<file path="src/rtl/uart_mem_loader_if.sv">
// uart_mem_loader_if: UART byte stream and single-cycle memory port of the loader, grouped as one bundle.
interface uart_mem_loader_if;
    logic        rx_valid;
    logic [7:0]  rx_data;
    logic        tx_valid;
    logic [7:0]  tx_data;
    logic        tx_ready;
    logic        mem_valid;
    logic        mem_write;
    logic [3:0]  mem_wmask;
    logic [31:0] mem_wdata;
    logic [31:0] mem_addr;
    logic [31:0] mem_rdata;
    logic        busy;
    modport master (
        input  rx_valid, rx_data, tx_ready, mem_rdata,
        output tx_valid, tx_data, mem_valid, mem_write, mem_wmask, mem_wdata, mem_addr, busy
    );
    modport slave (
        output rx_valid, rx_data, tx_ready, mem_rdata,
        input  tx_valid, tx_data, mem_valid, mem_write, mem_wmask, mem_wdata, mem_addr, busy
    );
endinterface

</file>
<file path="src/rtl/uart_mem_loader.sv">
// uart_mem_loader: decodes SET_ADDR/WRITE/READ byte commands from the UART into byte accesses on the memory port.
module uart_mem_loader #(
    parameter logic [7:0] ACK_BYTE = 8'h06,
    parameter logic [7:0] NAK_BYTE = 8'h3F
) (
    input logic clk,
    input logic rst,
    uart_mem_loader_if.master bus
);
    typedef enum logic [3:0] {IDLE, ADDR, WLEN, WDATA, RLEN, RREQ, RWAIT, RSEND, RESP} state_t;
    state_t      state;
    logic [31:0] addr;
    logic [8:0]  count;
    always_ff @(posedge clk or posedge rst) begin
        if (rst) begin
            state          <= IDLE;
            addr           <= '0;
            count          <= '0;
            bus.tx_valid   <= 1'b0;
            bus.tx_data    <= '0;
            bus.mem_valid  <= 1'b0;
            bus.mem_write  <= 1'b0;
            bus.mem_wmask  <= '0;
            bus.mem_wdata  <= '0;
            bus.mem_addr   <= '0;
            bus.busy       <= 1'b0;
        end else begin
            bus.mem_valid <= 1'b0;
            bus.mem_write <= 1'b0;
            bus.mem_wmask <= '0;
            case (state)
                IDLE: if (bus.rx_valid) begin
                    bus.busy <= 1'b1;
                    count    <= '0;
                    case (bus.rx_data)
                        8'h01:   state <= ADDR;
                        8'h02:   state <= WLEN;
                        8'h03:   state <= RLEN;
                        default: begin
                            state        <= RESP;
                            bus.tx_valid <= 1'b1;
                            bus.tx_data  <= NAK_BYTE;
                        end
                    endcase
                end
                // little-endian: each new byte shifts in from the top
                ADDR: if (bus.rx_valid) begin
                    addr  <= {bus.rx_data, addr[31:8]};
                    count <= count + 9'd1;
                    if (count == 9'd3) begin
                        state        <= RESP;
                        bus.tx_valid <= 1'b1;
                        bus.tx_data  <= ACK_BYTE;
                    end
                end
                WLEN: if (bus.rx_valid) begin
                    count <= {~|bus.rx_data, bus.rx_data};
                    state <= WDATA;
                end
                WDATA: if (bus.rx_valid) begin
                    bus.mem_valid <= 1'b1;
                    bus.mem_write <= 1'b1;
                    bus.mem_wmask <= 4'b0001 << addr[1:0];
                    bus.mem_wdata <= {4{bus.rx_data}};
                    bus.mem_addr  <= {addr[31:2], 2'b00};
                    addr          <= addr + 32'd1;
                    count         <= count - 9'd1;
                    if (count == 9'd1) begin
                        state        <= RESP;
                        bus.tx_valid <= 1'b1;
                        bus.tx_data  <= ACK_BYTE;
                    end
                end
                // the read strobe is issued on entry so RREQ itself is the access cycle
                RLEN: if (bus.rx_valid) begin
                    count         <= {~|bus.rx_data, bus.rx_data};
                    bus.mem_valid <= 1'b1;
                    bus.mem_addr  <= {addr[31:2], 2'b00};
                    state         <= RREQ;
                end
                RREQ: state <= RWAIT;
                RWAIT: begin
                    bus.tx_data  <= bus.mem_rdata[{addr[1:0], 3'b000} +: 8];
                    bus.tx_valid <= 1'b1;
                    addr         <= addr + 32'd1;
                    count        <= count - 9'd1;
                    state        <= RSEND;
                end
                RSEND: if (bus.tx_ready) begin
                    bus.tx_valid <= 1'b0;
                    if (count != 9'd0) begin
                        bus.mem_valid <= 1'b1;
                        bus.mem_addr  <= {addr[31:2], 2'b00};
                        state         <= RREQ;
                    end else begin
                        bus.busy <= 1'b0;
                        state    <= IDLE;
                    end
                end
                RESP: if (bus.tx_ready) begin
                    bus.tx_valid <= 1'b0;
                    bus.busy     <= 1'b0;
                    state        <= IDLE;
                end
                default: state <= IDLE;
            endcase
        end
    end
endmodule

</file>
<file path="src/flat_wrapper.sv">
// flat-port wrapper written by rule: the top's interface ports become plain ports
module uart_mem_loader_flat 
#(
    parameter logic [7:0] ACK_BYTE = 8'h06,
    parameter logic [7:0] NAK_BYTE = 8'h3F
)
  (clk, rst, bus_rx_valid, bus_rx_data, bus_tx_ready, bus_mem_rdata, bus_tx_valid, bus_tx_data, bus_mem_valid, bus_mem_write, bus_mem_wmask, bus_mem_wdata, bus_mem_addr, bus_busy);
  uart_mem_loader_if bus_i ();
  input logic clk;
  input logic rst;
  input wire logic [$bits(bus_i.rx_valid)-1:0] bus_rx_valid;
  input wire logic [$bits(bus_i.rx_data)-1:0] bus_rx_data;
  input wire logic [$bits(bus_i.tx_ready)-1:0] bus_tx_ready;
  input wire logic [$bits(bus_i.mem_rdata)-1:0] bus_mem_rdata;
  output wire logic [$bits(bus_i.tx_valid)-1:0] bus_tx_valid;
  output wire logic [$bits(bus_i.tx_data)-1:0] bus_tx_data;
  output wire logic [$bits(bus_i.mem_valid)-1:0] bus_mem_valid;
  output wire logic [$bits(bus_i.mem_write)-1:0] bus_mem_write;
  output wire logic [$bits(bus_i.mem_wmask)-1:0] bus_mem_wmask;
  output wire logic [$bits(bus_i.mem_wdata)-1:0] bus_mem_wdata;
  output wire logic [$bits(bus_i.mem_addr)-1:0] bus_mem_addr;
  output wire logic [$bits(bus_i.busy)-1:0] bus_busy;
  assign bus_i.rx_valid = bus_rx_valid;
  assign bus_i.rx_data = bus_rx_data;
  assign bus_i.tx_ready = bus_tx_ready;
  assign bus_i.mem_rdata = bus_mem_rdata;
  assign bus_tx_valid = bus_i.tx_valid;
  assign bus_tx_data = bus_i.tx_data;
  assign bus_mem_valid = bus_i.mem_valid;
  assign bus_mem_write = bus_i.mem_write;
  assign bus_mem_wmask = bus_i.mem_wmask;
  assign bus_mem_wdata = bus_i.mem_wdata;
  assign bus_mem_addr = bus_i.mem_addr;
  assign bus_busy = bus_i.busy;
  uart_mem_loader #(.ACK_BYTE(ACK_BYTE), .NAK_BYTE(NAK_BYTE)) u_core (.clk(clk), .rst(rst), .bus(bus_i));
endmodule
</file>
<file path="config.mk">
export PLATFORM = asap7
export DESIGN_NAME = uart_mem_loader_flat
export DESIGN_NICKNAME = d
export VERILOG_FILES = /design/src/rtl/uart_mem_loader_if.sv /design/src/rtl/uart_mem_loader.sv /design/src/flat_wrapper.sv
export SDC_FILE = /design/constraint.sdc
export NUM_CORES = 1
export LEC_CHECK = 0
export ABC_AREA = 1
export BUFFER_PORTS_ARGS = -buffer_cell BUFx3_ASAP7_75t_R
export CAP_MARGIN = 20
export CORE_AREA = 1 1 18.3 18.5
export CORNER = BC
export CTS_BUF_LIST = BUFx4_ASAP7_75t_R
export DETAILED_ROUTE_END_ITERATION = 10
export DIE_AREA = 0 0 19.3 19.5
export PLACE_DENSITY = 0.66
export SYNTH_ARGS = -nofsm -noshare
export SYNTH_HDL_FRONTEND = slang
export SYNTH_SLANG_ARGS = --single-unit
</file>
<file path="constraint.sdc">
# times in ps, capacitances in fF
create_clock -name clk -period 230 [get_ports clk]
set_input_delay 11.5 -clock clk [delete_from_list [all_inputs] [get_ports clk]]
set_output_delay 11.5 -clock clk [all_outputs]
set_load 0.5 [all_outputs]
</file>
==> flow_results.org, run 1 <==
** Outcome
- The flow ran to the end, and the final reports show no timing, DRC or antenna violations.

** Pwr
- Sequential cells burn 30.3% of the power.
- Internal power comes to 2.42 mW.
- Net switching power figure :: 2.07 mW
- In this run the power density over the cells is 35200 mW/mm^2.
- Switching Share :: 46.1%
- The analysis attributes to cell leakage a power of 66.4 nW.
- Combinational logic is responsible for 61.7% of the overall power.
- IR analysis of the VDD net gives a maximum drop of 7560 uV.
- Power comes to 4.50 mW.
- Clock network fraction of design power :: 8.0%

** GRT
- Entering global routing, the biggest net connects 53 pins.
- For this run, the total global-route usage over all layers was measured as 7.66%.
- The total overflow left after global routing is 0.
- Via count of the first global-routing pass :: 7256
- The first global-routing pass estimated 3650 um of wire.

** Final layout
- Post-Layout Inst Area :: 128 sq um
- Filler-free cell count of the finished design :: 1238
- Relative to the synthesized area, the layout overhead comes to 23.6%.
- Antenna diodes :: 0
- Share of cells above drive strength 1 :: 28.3%
- For this run, the post-layout net count is 1149.
- The layout has 1596 filler cells.

** STA
- The hold violation total from the final report came to 0.
- Setup repair after global routing left no endpoint under its margin.
- The smallest clock period supported by the final layout is computed as 224 ps.
- Count of endpoints failing setup in the final report :: 0
- After layout, the worst path uses 97.4% of the clock period.
- Between clock sinks in the finished design, the worst skew comes to 4.21 ps.
- The number of max-slew violations in the final report was 0.
- Headroom to the max-slew limit came out at 69.6%.
- TNS Setup :: 0 ps
- At the pin with the least slew margin, the transition time is 97.3 ps.
- Timing would allow up to 4460 MHz.

** Synthesis
- Yosys warning count :: 1
- The largest total area in the synthesized netlist belongs to DFFASRHQNx1_ASAP7_75t_R.
- Fraction of synthesized cell area taken by the top area cell type :: 36.3%
- Of the synthesized area, sequential elements account for 36.3%.
- Most frequent cells after synthesis :: INVx1_ASAP7_75t_R (125), NAND2x1_ASAP7_75t_R (122), NOR2x1_ASAP7_75t_R (102)
- The most used flip-flop cell after synthesis is DFFASRHQNx1_ASAP7_75t_R.
- Arithmetic-cell share of the synthesized area counting full adders, half adders and majority gates :: 0%
- Unique cell type count in the Yosys netlist :: 32
- Mapped Avg Cell Area :: 0.125 sq um
- For this run, asynchronously set or reset flops after synthesis account for 100%.
- In the post-synthesis netlist, the cell with the most instances is INVx1_ASAP7_75t_R.
- Combinational family with the most area after synthesis :: simple AND/OR/NAND/NOR gates
- After synthesis the netlist holds a flip-flop and latch count of 99.
- After Yosys synthesis, and, or, nand and nor cells account for 27.8% of the synthesized area.
- Fraction of the mapped netlist area in compound gates :: 24.5%
- The synthesized netlist occupies a cell area of 103 sq um.
- Sorting the synthesized cells by area gives the leading types as DFFASRHQNx1_ASAP7_75t_R (36%), NAND2x1_ASAP7_75t_R (10%), OAI21x1_ASAP7_75t_R (9.7%).
- Synth Instances :: 829
- Summing the areas of all xor and xnor instances in the mapped netlist gives 1.09% of the synthesized area.

** Placement
- Count of port buffers added during placement :: 121
- Final HPWL DP :: 1830 um
- Routability Congestion :: 0.586
- After detailed placement, the total cell area comes to 121 sq um.
- Total placed cells including tap cells :: 1160

** Setup path
- Among cell families on the critical path, the largest total delay comes from simple AND/OR/NAND/NOR gates.
- The critical path in this run is classified as reg2reg.
- The worst setup path is launched from a flop.
- Largest fanout on the critical path :: 9
- Worst Path Arrival :: 263 ps
- On the critical path, the stage with the largest delay is an instance of DFFASRHQNx1_ASAP7_75t_R.
- WP data required :: 269 ps
- Crit path largest cell delay :: 55 ps
- The critical path contains buffers and inverters numbering 4 combined.
- Crit path capture type :: flop
- Critical Path, Cell by Cell :: INVx2 > BUFx3 > NAND2x1 > BUFx3 > AOI21x1 > NOR2x1 > NAND2x2 > OAI21x1 > NAND2x1 > BUFx2

** Flow run
- Max capacitance violation total :: 0

** Die
- Initial Utilization :: 34.7%
- I/O pin count :: 124
- Die Span X :: 19.3 um
- The die covers 376 sq um.
- The initialized floorplan defines 64 standard-cell rows.
- Area of the core region :: 298 sq um
- Height of the chip :: 19.5 um

** Route
- Number of routed nets with antenna violations :: 0
- Post-DR wirelength/cell :: 1.89 um
- Number of DRC violations after detailed-routing iteration 0 :: 113
- In the routed design, unresolved DRC markers number 0.
- Number of optimization iterations in the first detailed-route pass :: 4
- M2 wire length :: 907 um
- Wire segments on M4 add up to 186 um in the final route.
- After detailed routing, the M3 layer carries 1140 um of wire.
- Detailed routing inserted a total of 7773 vias.
- Wire length reported by the detailed router :: 2340 um
- Using the TritonRoute via totals, the vias-per-cell ratio works out to 6.28.

** Clock network
- TritonCTS built the clock tree.
- # H-tree levels :: 3
- Quantity of gates resized following cts :: 0
- Clk pin slew, worst setup/hold paths :: 23 ps
- Insertion delay to the later sink of the worst-skew pair :: 52 ps
- For this design, the sink count on the clock tree is 99.
- Counting the buffers created by CTS gives 9.
- Clk buf depth :: 2
- Root Buffer Master :: BUFx4_ASAP7_75t_R

** Hold path
- HP Class :: in2reg
power groups by stage:
stage	combinational (mW)	clock (mW)	sequential, mW
after floorplan	2.14	0	1.33
after global placement	2.70	0	1.38
after detailed placement	2.70	0	1.39
after CTS	2.78	0.368	1.36
after global routing	2.91	0.384	1.38
final	2.78	0.360	1.36
cell usage in the layout (no fill, tap or decap), drive strengths merged, types with 5 or more instances in the layout:
master,synthesis,layout
XOR2,7,7
AO21,50,50
AND2,30,30
NOR2,105,105
NAND2,126,126
AND4,5,5
NAND3,12,12
OAI21,86,86
OA21,15,15
BUF,59,234
AOI21,47,47
OR2,7,7
INV,131,137
NOR3,7,7
AOI22,8,8
DFFASRHQN,99,99
TIEHI,1,99
AND3,12,12
OAI22,7,7
AO22,10,10
sequential cells by signal, summed over array words and instances, names as in the netlist:
signal / count
u_core.bus.mem_wmask: 4
u_core.bus.mem_addr: 30
u_core.bus.tx_data: 8
u_core.bus.mem_write: 1
u_core.bus.busy: 1
u_core.count: 9
u_core.bus.tx_valid: 1
u_core.bus.mem_valid: 1
u_core.addr: 32
u_core.state: 4
u_core.bus.mem_wdata: 8
worst paths after layout:
check / start / depth (start not counted) / endpoint / slack, ps
hold reg to reg: u_core.bus.mem_addr[30] / 1 / u_core.bus.mem_addr[30] / 38
setup / recovery: u_core.state[0] / 10 / u_core.bus.tx_data[6] / 6
setup reg to reg: u_core.state[0] / 10 / u_core.bus.tx_data[6] / 6
hold / removal: bus_rx_data[6] / 4 / u_core.bus.mem_wdata[30] / 3
max in group asynchronous: rst / 5 / u_core.addr[21] / 190
min in group asynchronous: rst / 5 / u_core.addr[15] / 4
cell families after synthesis:
group           count (synthesis)
buf+inv                       190
compound gates                225
simple gates                  306
other cells                     2
flops                          99
xor+xnor                        7
stage by stage:
stage | util, % | hold WS [ps] | setup WS (ps)
after global placement | 40.8 | 27.2 | 17.3
after floorplan | - | 14.4 | 13.5
after CTS | 42.8 | 0.00748 | 7.25
after global routing | 42.9 | 0.263 | 0.249
final | 42.9 | 2.59 | 5.94
after detailed placement | 40.8 | 27.8 | 14.3
repair_timing:
action / 4_1_cts / 5_1_grt
setup buffers: 0 / 1
hold endpoints to repair: 56 / 3
hold buffers: 58 / 3
endpoints found under the setup margin: 0 / 1
layer usage:
| layer | GRT usage [%] | part of all wire [%] |
|---|---|---|
| M2 | 18.1 | 39 |
| M3 | 15.2 | 49 |
| M4 | 2.00 | 8.0 |
| M5 | 2.24 | 4.1 |
| M6 | 0 | 0 |
| M7 | 0 | 0 |
worst reg2reg max path: cells and delay by family, from the launching register on:
family / cells / stage delay (ps)
and+or+nand+nor: 4 / 64
AOI/OAI and AO/OA: 2 / 28
DFF: 1 / 55
buffers and inverters: 4 / 64
layout make-up:
type	instances	area (sq um)	share of cell area, %
tie	101	4.42	3.46
sequential	99	37.5	29.4
clock buffer	9	0.919	0.719
timing repair buffer	225	19.3	15.1
tap	128	3.73	2.92
inverter	131	5.90	4.62
clock inverter	7	0.831	0.651
multi-input combinational	538	55.1	43.2
Power figures use the tool's default switching activity.
==> inputs of run 2 (changes only) <==
--- a/config.mk
+++ b/config.mk
@@ -10,10 +10,10 @@
 export CAP_MARGIN = 20
 export CORE_AREA = 1 1 18.3 18.5
 export CORNER = BC
-export CTS_BUF_LIST = BUFx4_ASAP7_75t_R
 export DETAILED_ROUTE_END_ITERATION = 10
 export DIE_AREA = 0 0 19.3 19.5
 export PLACE_DENSITY = 0.66
+export RECOVER_POWER = 25
 export SYNTH_ARGS = -nofsm -noshare
 export SYNTH_HDL_FRONTEND = slang
 export SYNTH_SLANG_ARGS = --single-unit
==> flow_results.org, run 2 (synthesis gave the netlist of run 1 again) <==
** Route
- Detailed-route DRC error count :: 0
- Summed over all layers, the routed wires come to 2350 um.
- Number of optimization iterations in the first detailed-route pass :: 2
- Vias/cell :: 6.30
- Dividing the detail-routed wire length by the instance count gives 1.89 um.
- Number of routed nets with antenna violations :: 0
- Vias :: 7800
- The first routing iteration left 130 violations.

** Final layout
- After filler insertion, the fill cell instance count of the layout stands at 1603.
- Share of cells above drive strength 1 :: 28.2%
- Commonest non-fill, non-tap cell in the layout :: BUFx3_ASAP7_75t_R
- Antenna diodes :: 0
- Filler-free cell count of the finished design :: 1238
- The register with the most flip-flops in the layout has 32 of them.
- Register with the most flip-flops :: u_core.addr
- Relative to the synthesized area, the layout overhead comes to 23.7%.
- For this run, the post-layout net count is 1149.
- After routing the design area is 128 sq um.
- Area of the multi-input gates :: 55.1 sq um
- In the final layout, the registers with the most flip-flops are u_core.addr x32, u_core.bus.mem_addr x30, u_core.count x9.
- Sequential standard cell area :: 37.5 sq um
- The top cell types in the final layout, fill and taps aside, are BUFx3_ASAP7_75t_R (155), INVx1_ASAP7_75t_R (125), NAND2x1_ASAP7_75t_R (122).

** Clock network
- CTS placed an instance of BUFx4_ASAP7_75t_R at the clock tree root.
- Insertion delay to the later sink of the worst-skew pair :: 52 ps
- The H-tree was split into 3 levels.
- Counting along the longest clock path gives a buffer depth of 2.
- TritonCTS built the clock tree.
- CTS saw 99 sinks.
- Quantity of gates resized following cts :: 0
- Clk pin slew, worst setup/hold paths :: 24 ps
- Num CTS Buffers :: 9

** Flow run
- Max capacitance violation total :: 0

** Placement
- Post-Place Worst Slack :: 14.3 ps
- Counting tap cells, the placed design contains a total of 1160 instances.
- In this run the tool buffered the top-level ports with 121 buffer cells.
- After detailed placement, the total cell area comes to 121 sq um.
- Once detailed placement completed, the half-perimeter wirelength came to 1830 um.
- Routability Congestion :: 0.586

** STA
- At the pin with the least slew margin, the transition time is 188 ps.
- Slew HR :: 41.2%
- Setup violations remaining at the end of the flow were counted as 0.
- The hold violation total from the final report came to 0.
- Derived from the worst setup path, the maximum achievable clock frequency is 4440 MHz.
- Clk_skew :: 4.35 ps
- Hold_ws :: 2.29 ps
- Number of pins with negative max-slew slack in the final report :: 0
- After layout, the worst path uses 97.9% of the clock period.
- Final worst slack :: 4.88 ps
- Fin crit period :: 225 ps

** Pwr
- The clock network accounts for 8.3% of the total power.
- Switching Share :: 45.9%
- Pwr/cell area :: 35400 mW/mm^2
- The analysis attributes to cell leakage a power of 66.4 nW.
- Total power draw :: 4.52 mW
- Combinational cells account for 61.5% of the total power.
- Per report_power, the sequential group accounts for 30.1% of the total.
- Maximum VDD drop :: 7600 uV
- Summed over all nets, the switching power comes to 2.08 mW.
- Cell internal power was estimated by the tool at 2.45 mW.

** Die
- Initial Utilization :: 34.7%
- Area of the die :: 376 sq um
- The floorplan has 64 rows.
- Die Span X :: 19.3 um
- The die is 19.5 um tall.
- I/O pin count :: 124
- Area of the core region :: 298 sq um

** Setup path
- On the worst path, the slowest cell contributes a delay of 55 ps.
- Depth of the worst register-to-register path :: 10
- Walking the worst path, the cells encountered are INVx2 > BUFx3 > NAND2x1 > BUFx3 > AOI21x1 > NOR2x1 > NAND2x2 > OAI21x1 > NAND2x1 > BUFx2.
- In this run the critical register-to-register path is captured at u_core.bus.tx_data[6].
- Worst Path Arrival :: 264 ps
- In this run the critical register-to-register path is launched from u_core.state[0].
- The critical path crosses 10 cells after its start point.
- Crit path capture type :: flop
- Worst reg-to-reg setup slack :: 5 ps
- The most critical setup path has its endpoint at u_core.bus.tx_data[6].
- Tracing the worst setup path back leads to its startpoint at u_core.state[0].
- Family of cells with the greatest summed delay on the critical path :: simple AND/OR/NAND/NOR gates
- CP max stage cell :: DFFASRHQNx1_ASAP7_75t_R
- Largest fanout on the critical path :: 9
- The critical path contains buffers and inverters numbering 4 combined.
- The worst setup path is launched from a flop.
- The setup path with the least slack is of type reg2reg.
- WP data required :: 269 ps

** Hold path
- HP Class :: in2reg

** GRT
- First-pass GRT wire length :: 3650 um
- All-layer global routing usage :: 7.67%
- Total congestion overflow after global routing :: 0
- The via count of the first global-routing pass came to 7251.
- Entering global routing, the biggest net connects 53 pins.

** Outcome
- Status :: finished clean
-- run 2: routing by layer --
metal / up-vias / share of wire [%] / GRT usage (%) / wire [um]
M1: 3046 / - / - / -
M2: 4248 / 39 / 18.1 / 906
M3: 414 / 49 / 15.1 / 1150
M4: 92 / 8.2 / 2.00 / 192
M5: 0 / 4.1 / 2.24 / 95
M6: 0 / 0 / 0 / 0
M7: - / 0 / 0 / 0
-- run 2: timing repair --
item	in CTS	in global routing
endpoints found under the hold margin	56	2
setup buffers	0	2
setup endpoints to repair	0	2
hold buffers	58	2
-- run 2: worst min path at each step --
stage / start / to / slack [ps] / depth (start not counted)
2_1_floorplan: bus_rx_data[6] / u_core.bus.mem_wdata[30] / 14 / 1
3_3_place_gp: rst / u_core.bus.mem_wdata[24] / 27 / 2
3_5_place_dp: rst / u_core.bus.mem_wdata[24] / 28 / 2
4_1_cts: bus_rx_data[5] / u_core.bus.mem_wdata[29] / 0.008 / 4
5_1_grt: bus_rx_data[6] / u_core.bus.mem_wdata[30] / 0.3 / 4
6_report: bus_rx_data[6] / u_core.bus.mem_wdata[30] / 2 / 4
-- run 2: power by group through the flow --
stage               Combinational (mW)  Sequential (mW)  Clock, mW
finish                            2.78             1.36      0.377
global route                      2.92             1.38      0.401
CTS                               2.78             1.36      0.385
detailed placement                2.70             1.39          0
global placement                  2.70             1.38          0
floorplan                         2.14             1.33          0
-- run 2: worst min-delay path, stage by stage --
cell and delay [ps]:
BUFx2_ASAP7_75t_R 10, BUFx3_ASAP7_75t_R 12, BUFx2_ASAP7_75t_R 17, AO21x1_ASAP7_75t_R 16
-- run 2: cell type report --
class,count,share of cell area [%]
inverters,131,4.61
multi-input cells,538,43.2
well taps,128,2.92
flip-flops and latches,99,29.4
clock inverters,6,0.605
clock buffers,10,0.856
repair buffers,225,15.0
tie cells,101,3.46
-- run 2: metrics by stage --
stage	TNS [ps]	utilization (%)
final	0	42.9
after global routing	-0.186	42.9
after CTS	0	42.8
after detailed placement	0	40.8
after global placement	0	40.8
after floorplan	0	-
==> inputs of run 3 (changes only) <==
--- a/config.mk
+++ b/config.mk
@@ -13,7 +13,6 @@
 export DETAILED_ROUTE_END_ITERATION = 10
 export DIE_AREA = 0 0 19.3 19.5
 export PLACE_DENSITY = 0.66
-export RECOVER_POWER = 25
 export SYNTH_ARGS = -nofsm -noshare
 export SYNTH_HDL_FRONTEND = slang
 export SYNTH_SLANG_ARGS = --single-unit
==> flow_results.org, run 3 (synthesis gave the netlist of run 1 again) <==
** Outcome
- The flow ran to the end, and the final reports show no timing, DRC or antenna violations.

** Hold path
- The tightest min-delay check is of the in2reg type.

** Die
- Area of the die :: 376 sq um
- Total number of placement rows :: 64
- Initial Utilization :: 34.7%
- Area of the core region :: 298 sq um
- The die is 19.5 um tall.
- Die Span X :: 19.3 um
- 124 I/O pins were placed.

** Flow run
- Max-cap violations in this run came to 0.

** Final layout
- Max reg flops :: 32
- Commonest non-fill, non-tap cell in the layout :: BUFx3_ASAP7_75t_R
- Post-Layout Inst Area :: 128 sq um
- Leading registers by flop count :: u_core.addr x32, u_core.bus.mem_addr x30, u_core.count x9
- Register with the most flip-flops :: u_core.addr
- The library cells used most frequently in the layout, excluding fill and tap cells, are BUFx3_ASAP7_75t_R (157), INVx1_ASAP7_75t_R (124), NAND2x1_ASAP7_75t_R (122).
- # nets final :: 1149
- Signed area change from the synthesized netlist to the final layout :: 23.8%
- Share of cells above drive strength 1 :: 28.3%
- Excluding fillers, the count of instances in the completed layout stands at 1238.
- Antenna diodes :: 0

** Route
- Wire segments on M4 add up to 193 um in the final route.
- For this block, the routed nets add up to 2350 um of wire.
- M2 wire length :: 905 um
- The routed design uses 1150 um of M3 wire.
- Detailed-route DRC error count :: 0
- Vias/cell :: 6.30
- Before antenna repair, the detailed router went through 2 iterations.
- Post-DR wirelength/cell :: 1.89 um
- Number of routed nets with antenna violations :: 0
- Vias :: 7803
- After the first detailed-routing iteration, the DRC count stood at 130.

** STA
- For the pin with the worst max-slew slack, the measured transition is 95.4 ps.
- The hold violation total from the final report is 0.
- Clk_skew :: 4.35 ps
- Of the available clock period, the critical path in the final layout requires 97.8%.
- The worst pin sits at a relative slew slack of 70.2%.
- Hold_ws :: 2.31 ps
- Number of pins with negative max-slew slack in the final report :: 0
- Adding up every negative setup slack in the final design gives 0 ps.
- Max Clock Freq :: 4440 MHz
- For the finished layout, the period the worst path requires is 225 ps.
- Setup violations remaining at the end of the flow were counted as 0.

** Placement
- Final HPWL DP :: 1830 um
- Total placed cells including tap cells :: 1160
- Instance area after placement :: 121 sq um
- Count of port buffers added during placement :: 121
- Routability Congestion :: 0.586

** Setup path
- Crit path largest cell delay :: 55 ps
- In this run the worst setup path begins at u_core.state[0].
- The worst setup path is of the reg2reg kind.
- CP max stage cell :: DFFASRHQNx1_ASAP7_75t_R
- Worst setup endpoint :: u_core.bus.tx_data[6]
- The worst register-to-register path ends at u_core.bus.tx_data[6].
- STA puts the critical path data required time at 269 ps.
- Critical Path, Cell by Cell :: INVx2 > BUFx3 > NAND2x1 > BUFx3 > AOI21x1 > NOR2x1 > NAND2x2 > OAI21x1 > NAND2x1 > BUFx2
- Depth of the worst register-to-register path :: 10
- STA classifies the critical path endpoint as a flop.
- Of all nets on the critical path, the largest fanout is 9.
- The worst setup path is launched from a flop.
- STA puts the critical path data arrival time at 264 ps.
- Worst reg-to-reg setup slack :: 5 ps
- RR Startpoint :: u_core.state[0]

** GRT
- All-layer global routing usage :: 7.67%
- First-pass GRT wire length :: 3650 um
- Maximum number of pins on one net before global-route repair :: 53
- For this run the aggregate overflow at the end of global routing stands at 0.
- The via count of the first global-routing pass was 7251.

** Clock network
- In this run, CTS created clock tree buffers numbering 9.
- TritonCTS built the clock tree.
- Clock Sink Count :: 99
- CTS built an H-tree with a depth of 3.
- Counting along the longest clock path gives a buffer depth of 2.
- The later pin in the worst-skew pair is clocked with a latency of 52 ps.
- The tree is rooted in a BUFx4_ASAP7_75t_R.
- Quantity of gates resized following cts :: 0
- Clk pin slew, worst setup/hold paths :: 24 ps

** Pwr
- Pwr/cell area :: 35400 mW/mm^2
- VDD sags by at most 7600 uV.
- Leakage power :: 66.6 nW
- Power comes to 4.52 mW.
[run 3: per-stage QoR]
stage | util [%] | worst slack [ps]
2_1_floorplan | - | 13.5
3_3_place_gp | 40.8 | 17.3
3_5_place_dp | 40.8 | 14.3
4_1_cts | 42.8 | 7.02
5_1_grt | 42.9 | -0.186
6_report | 42.9 | 5.00
[run 3: how the worst min path moves through the flow]
stage | start | endpoint | slack [ps] | cells past startpoint
CTS | bus_rx_data[5] | u_core.bus.mem_wdata[29] | 0.008 | 4
detailed placement | rst | u_core.bus.mem_wdata[24] | 28 | 2
finish | bus_rx_data[6] | u_core.bus.mem_wdata[30] | 2 | 4
global placement | rst | u_core.bus.mem_wdata[24] | 27 | 2
global route | bus_rx_data[6] | u_core.bus.mem_wdata[30] | 0.3 | 4
floorplan | bus_rx_data[6] | u_core.bus.mem_wdata[30] | 14 | 1
[run 3: where the power goes]
part / internal (mW) / leakage, nW / total, mW / switching (mW)
sequential: 1.07 / 11.5 / 1.36 / 0.294
clock: 0.133 / 1.27 / 0.377 / 0.244
combinational: 1.24 / 53.8 / 2.78 / 1.54
[run 3: cell type report]
| class | instances | area [sq um] |
|---|---|---|
| multi-input cells | 538 | 55.1 |
| clock buffers | 10 | 1.09 |
| flip-flops and latches | 99 | 37.5 |
| clock inverters | 6 | 0.773 |
| repair buffers | 225 | 19.3 |
| tie cells | 101 | 4.42 |
| fillers | 1598 | 170 |
| well taps | 128 | 3.73 |
| inverters | 131 | 5.90 |
[run 3: critical path, delay by kind of cell (launching register included)]
family	cells	cell delay, ps
AND/OR/NAND/NOR	4	64
buffers and inverters	4	63
flip-flops	1	55
AO/OA/AOI/OAI	2	25
[run 3: layer usage]
metal,vias up,part of all wire [%],track usage (%)
M7,-,0,0
M6,0,0,0
M5,0,4.1,2.24
M4,92,8.2,2.00
M3,417,49,15.1
M2,4248,39,18.1
M1,3046,-,-
[run 3: what timing repair did]
item,4_1_cts,5_1_grt
hold buffers,58,2
setup buffers,0,2
setup endpoints to repair,0,2
hold endpoints to repair,56,2
